`config.mk`:
```
export PLATFORM = ihp-sg13g2
export DESIGN_NAME = bcd_2_bin_seq
export DESIGN_NICKNAME = d
export VERILOG_FILES = /design/src/rtl/bcd_pkg.sv /design/src/rtl/bcd_digit_corr.sv /design/src/rtl/bcd_2_bin_seq.sv
export SDC_FILE = /design/constraint.sdc
export NUM_CORES = 1
export LEC_CHECK = 0
export BUFFER_PORTS_ARGS = -buffer_cell sg13g2_buf_1
export CAP_MARGIN = 20
export CORE_AREA = 25 25 89 155
export DETAILED_ROUTE_END_ITERATION = 7
export DIE_AREA = 0 0 114 180
export GPL_ROUTABILITY_DRIVEN = 0
export MAX_ROUTING_LAYER = Metal4
export SLEW_MARGIN = 20
export SYNTH_ARGS = -nofsm -noshare
export SYNTH_HDL_FRONTEND = slang
export SYNTH_HIERARCHICAL = 1
export SYNTH_SLANG_ARGS = --single-unit
```
`constraint.sdc`:
```
create_clock -name clk_i -period 2.3 [get_ports clk_i]
set_input_delay 0.23 -clock clk_i [delete_from_list [all_inputs] [get_ports clk_i]]
set_output_delay 0.23 -clock clk_i [all_outputs]
set_load 0.05 [all_outputs]
```
`src/rtl/bcd_pkg.sv`:
```
// Shared types and constants for the sequential BCD-to-binary converter.
// Also holds the illegal-digit helper used when BCD_2_BIN_DIGIT_CHECK_EN is defined.
package bcd_pkg;

    typedef enum logic [1:0] {
        IDLE  = 2'd0,
        SHIFT = 2'd1,
        DONE  = 2'd2
    } bcd_state_t;

    localparam int         BCD_DIGIT_W  = 4;
    localparam logic [3:0] BCD_CORR_THR = 4'd8;
    localparam logic [3:0] BCD_CORR_VAL = 4'd3;

    function automatic logic bcd_digit_illegal(input logic [BCD_DIGIT_W-1:0] digit);
        return digit > 4'd9;
    endfunction

endpackage

```
`src/rtl/bcd_digit_corr.sv`:
```
// Per-digit correction cell for reverse double-dabble: digits of 8 or more lose 3.
// Inverse of the add-3 cell in the forward binary-to-BCD converter.
module bcd_digit_corr
    import bcd_pkg::*;
(
    input  logic [BCD_DIGIT_W-1:0] digit,
    output logic [BCD_DIGIT_W-1:0] corr
);

    assign corr = (digit >= BCD_CORR_THR) ? (digit - BCD_CORR_VAL) : digit;

endmodule

```
`src/rtl/bcd_2_bin_seq.sv`:
```
// Iterative BCD-to-binary converter, one reverse double-dabble shift per clock.
// Define BCD_2_BIN_DIGIT_CHECK_EN to add err_o, flagging operands with digits above 9.
//
// state | meaning
// IDLE  | ready for an operand; in_ready_o=1
// SHIFT | BIN_WIDTH shift/correct iterations
// DONE  | result presented on bin_o until bin_ready_i
module bcd_2_bin_seq
    import bcd_pkg::*;
#(
    parameter int BIN_WIDTH = 8,
    parameter int BCD_WIDTH = 3
) (
    input  logic                   clk_i,
    input  logic                   rst_i,
    input  logic [BCD_WIDTH*4-1:0] bcd_i,
    input  logic                   in_valid_i,
    output logic                   in_ready_o,
    output logic [BIN_WIDTH-1:0]   bin_o,
    output logic                   ovf_o,
`ifdef BCD_2_BIN_DIGIT_CHECK_EN
    output logic                   err_o,
`endif
    output logic                   bin_valid_o,
    input  logic                   bin_ready_i
);

    localparam int BCD_BITS = BCD_WIDTH * BCD_DIGIT_W;
    localparam int SR_W     = BCD_BITS + BIN_WIDTH;
    localparam int CNT_W    = (BIN_WIDTH > 1) ? $clog2(BIN_WIDTH) : 1;

    bcd_state_t           state_q, state_d;
    logic [SR_W-1:0]      sr_q, sr_d, sr_shift;
    logic [BCD_BITS-1:0]  bcd_corr;
    logic [CNT_W-1:0]     cnt_q, cnt_d;
    logic [BIN_WIDTH-1:0] bin_q;
    logic                 ovf_q;
    logic                 load_res;
    logic                 last_iter;
    logic                 accept;

    assign sr_shift  = sr_q >> 1;
    assign last_iter = (cnt_q == CNT_W'(BIN_WIDTH - 1));
    assign accept    = (state_q == IDLE) && in_valid_i;

    for (genvar g = 0; g < BCD_WIDTH; g++) begin : g_corr
        bcd_digit_corr u_corr (
            .digit (sr_shift[BIN_WIDTH + g*BCD_DIGIT_W +: BCD_DIGIT_W]),
            .corr  (bcd_corr[g*BCD_DIGIT_W +: BCD_DIGIT_W])
        );
    end

    always_comb begin
        state_d  = state_q;
        sr_d     = sr_q;
        cnt_d    = cnt_q;
        load_res = 1'b0;
        case (state_q)
            IDLE: begin
                if (in_valid_i) begin
                    sr_d    = {bcd_i, BIN_WIDTH'(0)};
                    cnt_d   = '0;
                    state_d = SHIFT;
                end
            end
            SHIFT: begin
                sr_d  = {bcd_corr, sr_shift[BIN_WIDTH-1:0]};
                cnt_d = cnt_q + CNT_W'(1);
                if (last_iter) begin
                    load_res = 1'b1;
                    state_d  = DONE;
                end
            end
            DONE: begin
                if (bin_ready_i) state_d = IDLE;
            end
            default: state_d = IDLE;
        endcase
    end

    // Result is captured into its own register so it survives the next load of sr.
    always_ff @(posedge clk_i) begin
        if (rst_i) begin
            state_q <= IDLE;
            sr_q    <= '0;
            cnt_q   <= '0;
            bin_q   <= '0;
            ovf_q   <= 1'b0;
        end else begin
            state_q <= state_d;
            sr_q    <= sr_d;
            cnt_q   <= cnt_d;
            if (load_res) begin
                bin_q <= sr_d[BIN_WIDTH-1:0];
                ovf_q <= |bcd_corr;
            end
        end
    end

`ifdef BCD_2_BIN_DIGIT_CHECK_EN
    logic err_in;
    logic err_q;

    always_comb begin
        err_in = 1'b0;
        for (int i = 0; i < BCD_WIDTH; i++) begin
            err_in = err_in | bcd_digit_illegal(bcd_i[i*BCD_DIGIT_W +: BCD_DIGIT_W]);
        end
    end

    always_ff @(posedge clk_i) begin
        if (rst_i) begin
            err_q <= 1'b0;
        end else if (accept) begin
            err_q <= err_in;
        end
    end

    assign err_o = err_q;
`else
    logic unused_accept;
    assign unused_accept = accept;
`endif

    assign in_ready_o  = (state_q == IDLE);
    assign bin_valid_o = (state_q == DONE);
    assign bin_o       = bin_q;
    assign ovf_o       = ovf_q;

endmodule

```
==> results of run 1 <==
worst max-delay path: cells and delay by family (launching register included):
kind / cells / cell delay (ns)
AND/OR/NAND/NOR: 1 / 0.06
AO/OA/AOI/OAI: 2 / 0.30
flip-flops: 1 / 0.24
buffers and inverters: 3 / 0.59
logic make-up (layout without fill, tap and decap cells):
group	Yosys count	after routing	synth area share, %
other	2	36	0.460
and+or+nand+nor	64	64	17.1
DFF	33	33	51.2
xor gates and xnor gates	9	9	4.14
AOI/OAI and AO/OA	50	50	17.5
muxes	2	2	1.15
buffers and inverters	30	72	8.45
area by class of cell:
cell class	count	area share [%]
Timing Repair Buffer	40	7.85
Sequential cell	33	43.7
Clock buffer	9	3.53
Inverter	16	2.80
Tie cell	36	7.07
Clock inverter	7	1.03
Multi-Input combinational cell	125	34.0
stage by stage:
| step | instance area, sq um | util (%) | power [mW] | worst slack (ns) |
|---|---|---|---|---|
| global route | 3700 | 45.4 | 1.27 | 0.817 |
| CTS | 3700 | 45.4 | 1.23 | 0.979 |
| floorplan | 3400 | - | 0.913 | 1.34 |
| finish | 3700 | 45.4 | 1.22 | 0.985 |
| detailed placement | 3530 | 43.3 | 0.935 | 0.960 |
| global placement | 3530 | 43.3 | 0.932 | 0.970 |
routing by layer:
| metal | wire [um] | share of wire, % |
|---|---|---|
| Metal2 | 3020 | 56 |
| Metal5 | 0 | 0 |
| Metal3 | 2300 | 43 |
| Metal4 | 70 | 1.3 |
state kept, by name, summed over array words and instances (netlist names):
signal and cells:
state_q 2, bin_o 8, cnt_q 3, ovf_o 1
sr_q 19
worst max-delay path by stage:
stage | endpoint | slack (ns) | depth (start not counted)
2_1_floorplan | state_q[1]$_SDFFE_PP0P_ | 1.34 | 4
3_3_place_gp | cnt_q[0]$_SDFFE_PP0P_ | 0.97 | 6
3_5_place_dp | cnt_q[0]$_SDFFE_PP0P_ | 0.96 | 6
4_1_cts | cnt_q[0]$_SDFFE_PP0P_ | 0.98 | 6
5_1_grt | sr_q[1]$_SDFF_PP0_ | 0.82 | 6
6_report | cnt_q[0]$_SDFFE_PP0P_ | 0.99 | 6
power groups by stage:
stage	sequential [mW]	combinational (mW)	clock (mW)
after detailed placement	0.831	0.104	0
after floorplan	0.826	0.0868	0
after global placement	0.830	0.102	0
after global routing	0.825	0.120	0.328
after CTS	0.822	0.104	0.305
final	0.823	0.106	0.294
placed cells by master (no fill, tap or decap):
master / netlist / final
a21oi_1: 13 / 13
a21oi_2: 3 / 3
a221oi_1: 12 / 12
a22oi_1: 9 / 9
and4_1: 3 / 3
buf_1: 5 / 40
buf_4: 3 / 9
dfrbpq_1: 33 / 33
inv_1: 13 / 20
inv_4: 3 / 3
mux2_1: 2 / 2
nand2_1: 20 / 20
nand2b_1: 15 / 15
nand4_1: 1 / 1
nor2_1: 18 / 18
nor2b_1: 1 / 1
nor2b_2: 1 / 1
nor3_1: 2 / 2
nor4_1: 3 / 3
o21ai_1: 13 / 13
tiehi: 1 / 33
tielo: 1 / 3
xnor2_1: 3 / 3
xor2_1: 6 / 6
==> results.cfg, run 1 <==
[status]
run_status = finished, final reports clean

[global_routing]
grt_pass1_wl_um = 9000
use_metal2_pct = 10.9
grt_pass1_vias = 1438
grt_usage_pct = 5.60
grt-busiest-layer = Metal2
grt_start_max_net_pins = 9
grtUsagemetal4_pct = 0
gr-usage-metal3_pct = 5.84
grt_overflow = 0
grt_antenna_before_repair = 0

[synth]
synth_most_common_cell = dfrbpq_1
synth_top_area_cell = dfrbpq_1
seq_area_frac_synth_pct = 51.2
yosys_warnings = 6
syn-mean-instance-area_sq_um = 16.6
synth_area_leaders = dfrbpq_1 (51%), a221oi_1 (5.5%), nand2_1 (4.6%)
syn_area_sq_mm = 0.00316
postSynthCellCount = 190
synthFlopType = dfrbpq_1
synth_cell_types = 26
synth_top_cell_area_share_pct = 51.2
synth-seq-cells = 33
synthTopCellsByCount = dfrbpq_1 (33), nand2_1 (20), nor2_1 (18)

[clocking]
clockBufferDepth = 2
clk_pin_slew_ns = 0.04
clock_sinks = 33
cts_made_buffers = 9
tritoncts = done
cts_hold_buf = 0
clk_latency_ns = 0.23
postCtsSetupBuffers = 0
cts_resized = 0
cts-root-buf = buf_4
h-tree-depth = 3

[floorplan]
dieWidth_um = 114
rows = 34
core-area_sq_mm = 0.00814
num_io_pins = 27
die_area_sq_mm = 0.0205
taps = 0
die_h_um = 180
start_util_pct = 38.7

[sta]
setup_viol = 0
worst_pin_slew_ns = 0.365
rsz0062_at_grt = false
skew_ns = 0.00385
drv_fanout = 0
hold_slack_ns = 0.198
min_period_over_period_pct = 57.2
hold_viol = 0
finalMaxSlewViolations = 0
setup_tns_ns = 0
fmax_ghz = 0.761
min_period_ns = 1.31
max-slew-margin-rel_pct = 85.4

[setup_path]
crit_slowest_cell = dfrbpq_1
path_max_fanout = 8
cp_data_arrival_time_ns = 1.42
required_ns = 2.40
cp_common_cell = buf_1
cpPeakStageDelay_ns = 0.24
rr_endpoint = cnt_q[0]$_SDFFE_PP0P_
worstRegToRegCells = 6
worstSetupPathType = reg -> reg
worstReg2RegStart = state_q[1]$_SDFFE_PP0P_
crit_path_end_kind = register
worstSetupStartpoint = state_q[1]$_SDFFE_PP0P_
setup.worst_path.start_class = register
r2r_slack_ns = 0.99
worstPathCellList = inv_1 -> o21ai_1 -> buf_1 -> buf_1 -> a21oi_1 -> nor2_1

[worst_hold_path]
hold_depth = 3
hold_start = bin_ready_i
hold_path.class = in -> reg
hold_end = state_q[1]$_SDFFE_PP0P_

[cells_and_area]
multi_input_area_sq_mm = 0.00126
layout.nets = 277
regArea_sq_mm = 0.00162
n_antenna_cell = 0
synthToLayoutAreaGrowth_pct = 17.2
drive_gt1_share_pct = 6.02
fillers = 514
final_cells = 266

[power_and_ir_drop]
power.static_leakage_nw = 286
ir_worst_vdd_uv = 2010
p_int_mw = 1.00
swShare_pct = 18.0
seqPwrFrac_pct = 67.3
comb_power_share_pct = 8.6
clkPwrFrac_pct = 24.1
p_sw_mw = 0.220
power_density_mw_per_mm2 = 331

[detailed_routing]
wl_um = 5390
dr_total_vias = 1407
wl_per_cell_um = 20.3
antenna_left = 0
viasPerCell = 5.29
drt_iter0_markers = 180
drt-pass1-iter-count = 4
route.detailed.drc = 0

[placement]
dp_cells = 250
dp_hpwl_um = 4340
numPortBuffers = 26

[job]
cap_violations = 0
(Power assumes the default switching activity.)
==> inputs of run 2 (changes only) <==
==> constraint.sdc (replaced) <==
create_clock -name clk_i -period 1.1 [get_ports clk_i]
set_input_delay 0.11 -clock clk_i [delete_from_list [all_inputs] [get_ports clk_i]]
set_output_delay 0.11 -clock clk_i [all_outputs]
set_load 0.05 [all_outputs]
==> results.cfg, run 2 (synthesized netlist as in run 1, its figures left out) <==
[placement]
dp_cells = 253
placed_area_sq_mm = 0.00360
numPortBuffers = 26
dp_hpwl_um = 4350

[clocking]
clk_pin_slew_ns = 0.04
clockBufferDepth = 2
clock_sinks = 33
cts_made_buffers = 9
h-tree-depth = 3
clk_latency_ns = 0.22
cts_hold_buf = 0
cts-root-buf = buf_4
tritoncts = done

[floorplan]
rows = 34
start_util_pct = 38.7
die_area_sq_mm = 0.0205
taps = 0
num_io_pins = 27
die_h_um = 180
dieWidth_um = 114
core-area_sq_mm = 0.00814

[power_and_ir_drop]
power.static_leakage_nw = 284
power_density_mw_per_mm2 = 682
ir_worst_vdd_uv = 6370

[cells_and_area]
final_cells = 269
layout_common_cells = buf_1 (38), tiehi (33), dfrbpq_1 (32)
final_common_cell = buf_1
layout.nets = 280
design_area_sq_mm = 0.00378
largest_reg_flops = 19
drive_gt1_share_pct = 8.55
top_register = sr_q
postLayoutCoreUtil_pct = 46.5
synthToLayoutAreaGrowth_pct = 20.0
n_antenna_cell = 0

[job]
cap_violations = 0

[sta]
min_period_over_period_pct = 94.8
fmax_ghz = 0.959
skew_ns = 0.00379
max-slew-margin-rel_pct = 89.8
min_period_ns = 1.04
rsz0062_at_grt = false
setup_viol = 0
worst_pin_slew_ns = 0.256
drv_fanout = 0
finalMaxSlewViolations = 0
hold_viol = 0
hold_slack_ns = 0.0871
setup_tns_ns = 0

[global_routing]
grt_antenna_before_repair = 0
grt_usage_pct = 5.73
grt_start_max_net_pins = 9
grt_pass1_vias = 1573
grt_overflow = 0
grt_pass1_wl_um = 9220

[setup_path]
setup.worst_path.start_class = register
crit_path_end_kind = register
path_max_fanout = 4
cp_data_arrival_time_ns = 1.14
required_ns = 1.20
worstSetupPathType = reg -> reg

[detailed_routing]
metal2_length_um = 3080
dr_wl_metal4_um = 73
dr_total_vias = 1456
viasPerCell = 5.41
wl_metal3_um = 2450
route.detailed.drc = 0
drt-pass1-iter-count = 4
drt_iter0_markers = 86
wl_per_cell_um = 20.8
wl_um = 5600
antenna_left = 0

[status]
run_status = finished, final reports clean

[worst_hold_path]
hold_path.class = in -> reg
## run 2: changes by cell type in the layout (fill, tap and decap cells not counted), sizes merged
cell and change:
buf +3
## run 2: area by class of cell
cell class	instances	area, sq um
clock buffer	9	131
clock inverter	7	38.1
fill	508	4360
inverter	16	103
multi-input combinational	125	1270
sequential	33	1620
tie	36	261
timing repair buffer	43	365
## run 2: final timing paths
kind / from / end / slack (ns) / cells after the start
setup / recovery: sr_q[12]$_SDFFE_PP0P_ / ovf_o$_SDFFE_PP0P_ / 0.06 / 5
hold / removal: bin_ready_i / state_q[1]$_SDFFE_PP0P_ / 0.09 / 3
setup reg to reg: sr_q[12]$_SDFFE_PP0P_ / ovf_o$_SDFFE_PP0P_ / 0.06 / 5
hold reg to reg: bin_o[0]$_SDFFE_PP0P_ / bin_o[0]$_SDFFE_PP0P_ / 0.30 / 2
## run 2: metal layers
layer / share of wire (%) / global-route usage [%]
Metal5: 0 / -
Metal4: 1.3 / 0
Metal2: 55 / 10.5
Metal3: 44 / 6.49
## run 2: critical path: stages, from the launching register on
cell	delay [ns]
dfrbpq_1	0.25
nand2_1	0.09
xnor2_1	0.12
nor4_1	0.23
and4_1	0.20
nor3_1	0.04
## run 2: power by group
part	switching (mW)	internal (mW)	total, mW
Clock	0.298	0.318	0.617
Sequential	0.0407	1.68	1.72
Combinational	0.130	0.112	0.242
## run 2: per-stage QoR
stage	setup slack (ns)	power, mW
2_1_floorplan	0.138	1.91
3_3_place_gp	0.0463	1.97
3_5_place_dp	0.0105	1.97
4_1_cts	0.0669	2.60
5_1_grt	0.00559	2.70
6_report	0.0571	2.58
## run 2: repair_timing
item                       in CTS  in global routing
gates resized for setup         1                  2
setup buffers                   0                  0
setup endpoints to repair       1                  6
==> inputs of run 3 (changes only) <==
==> constraint.sdc (replaced) <==
create_clock -name clk_i -period 1.1 [get_ports clk_i]
set_input_delay 0.055 -clock clk_i [delete_from_list [all_inputs] [get_ports clk_i]]
set_output_delay 0.055 -clock clk_i [all_outputs]
set_load 0.05 [all_outputs]
==> results.cfg, run 3 (synthesized netlist as in run 1, its figures left out) <==
[global_routing]
grt_usage_pct = 5.74
grt_pass1_wl_um = 9300
grt_overflow = 0
grt_pass1_vias = 1561
grt_antenna_before_repair = 0
grt_start_max_net_pins = 9

[setup_path]
worstSetupPathType = reg -> reg
crit_path_end_kind = register
rr_endpoint = bin_o[2]$_SDFFE_PP0P_
cp_data_arrival_time_ns = 1.12
worstSetupStartpoint = state_q[0]$_SDFFE_PP0P_
crit_slowest_cell = dfrbpq_1
setup.worst_path.start_class = register
r2r_slack_ns = 0.09
path_max_fanout = 8
cpPeakStageDelay_ns = 0.24
worstReg2RegStart = state_q[0]$_SDFFE_PP0P_
path_buf_inv = 1
crit_family = simple AND/OR/NAND/NOR gates
worstRegToRegCells = 5
required_ns = 1.20
worstPathCellList = nor2b_2 -> nand4_1 -> buf_1 -> nand2_1 -> a21oi_1

[sta]
finalMaxSlewViolations = 0
setup_tns_ns = 0
max-slew-margin-rel_pct = 90.9
setup_viol = 0
hold_viol = 0
skew_ns = 0.00455
min_period_ns = 1.01
fin_ws_ns = 0.0868
worst_pin_slew_ns = 0.229
rsz0062_at_grt = false
min_period_over_period_pct = 92.1
fmax_ghz = 0.987
drv_fanout = 0

[clocking]
postCtsSetupBuffers = 0
clockBufferDepth = 2
clock_sinks = 33
cts-root-buf = buf_4
h-tree-depth = 3
cts_resized = 0
tritoncts = done
cts_hold_buf = 0
clk_latency_ns = 0.22
clk_pin_slew_ns = 0.04
cts_made_buffers = 9

[detailed_routing]
dr_total_vias = 1439
dr.max_layer_used = Metal4
route.detailed.drc = 0
dr_wl_metal4_um = 89
wl_per_cell_um = 20.3
antenna_left = 0
viasPerCell = 5.35
wl_metal3_um = 2290
metal2_length_um = 3080
wl_um = 5470
drt_iter0_markers = 85
drt-pass1-iter-count = 4

[floorplan]
die_h_um = 180
die_area_sq_mm = 0.0205
dieWidth_um = 114
core-area_sq_mm = 0.00814
taps = 0
start_util_pct = 38.7
rows = 34
num_io_pins = 27

[power_and_ir_drop]
seqPwrFrac_pct = 66.9
ir_worst_vdd_uv = 4560
total_power_mw = 2.57
p_int_mw = 2.11
comb_power_share_pct = 9.2
p_sw_mw = 0.463
power.static_leakage_nw = 284
clkPwrFrac_pct = 23.9
swShare_pct = 18.0
power_density_mw_per_mm2 = 682

[status]
run_status = finished, final reports clean

[cells_and_area]
layout.nets = 280
synthToLayoutAreaGrowth_pct = 19.4
postLayoutCoreUtil_pct = 46.3
final_common_cell = buf_1
final_cells = 269
drive_gt1_share_pct = 7.81
top_register = sr_q
n_antenna_cell = 0
largest_reg_flops = 19
layout_common_cells = buf_1 (39), dfrbpq_1 (33), tiehi (33)

[worst_hold_path]
hold_depth = 3
hold_end = state_q[1]$_SDFFE_PP0P_
hold_path.class = in -> reg
hold_start = bin_ready_i

[placement]
pre_cts_ws_ns = 0.0594
numPortBuffers = 26
dp_hpwl_um = 4300
dp_cells = 253

[job]
cap_violations = 0
run 3: cell types whose count changed in the layout (fill, tap and decap cells not counted):
cell      before  now
buf_1         38   39
buf_8          3    2
dfrbpq_1      32   33
dfrbpq_2       1    0
run 3: per-layer routing:
layer | track usage [%] | up-vias
Metal3 | 6.27 | 14
Metal1 | - | 796
Metal4 | 0 | 0
Metal5 | - | -
Metal2 | 10.8 | 629
run 3: power groups by stage:
stage	clock (mW)	combinational (mW)	sequential, mW
finish	0.614	0.236	1.72
global route	0.693	0.268	1.72
CTS	0.637	0.231	1.72
detailed placement	0	0.229	1.74
global placement	0	0.228	1.74
floorplan	0	0.182	1.73
run 3: how the worst max path moves through the flow:
stage / endpoint / cells after the start
6_report: bin_o[2]$_SDFFE_PP0P_ / 5
3_5_place_dp: ovf_o$_SDFFE_PP0P_ / 5
5_1_grt: bin_o[4]$_SDFFE_PP0P_ / 5
3_3_place_gp: ovf_o$_SDFFE_PP0P_ / 5
4_1_cts: ovf_o$_SDFFE_PP0P_ / 5
2_1_floorplan: state_q[1]$_SDFFE_PP0P_ / 4
run 3: through the flow:
step | hold WS, ns | cell area (sq um)
2_1_floorplan | 0.195 | 3400
3_3_place_gp | 0.261 | 3590
3_5_place_dp | 0.262 | 3590
4_1_cts | 0.0255 | 3760
5_1_grt | 0.0271 | 3770
6_report | 0.0433 | 3770
run 3: cell type report:
| cell class | count | area, sq um |
|---|---|---|
| fillers | 518 | 4380 |
| flip-flops and latches | 33 | 1620 |
| multi-input cells | 125 | 1270 |
| repair buffers | 43 | 348 |
| tie cells | 36 | 261 |
| clock buffers | 9 | 131 |
| inverters | 16 | 103 |
| clock inverters | 7 | 38.1 |
run 3: worst register-to-register path, stage delays in order (launching register included):
cell and delay (ns):
dfrbpq_1 0.24, nor2b_2 0.15, nand4_1 0.17, buf_1 0.18
nand2_1 0.07, a21oi_1 0.07
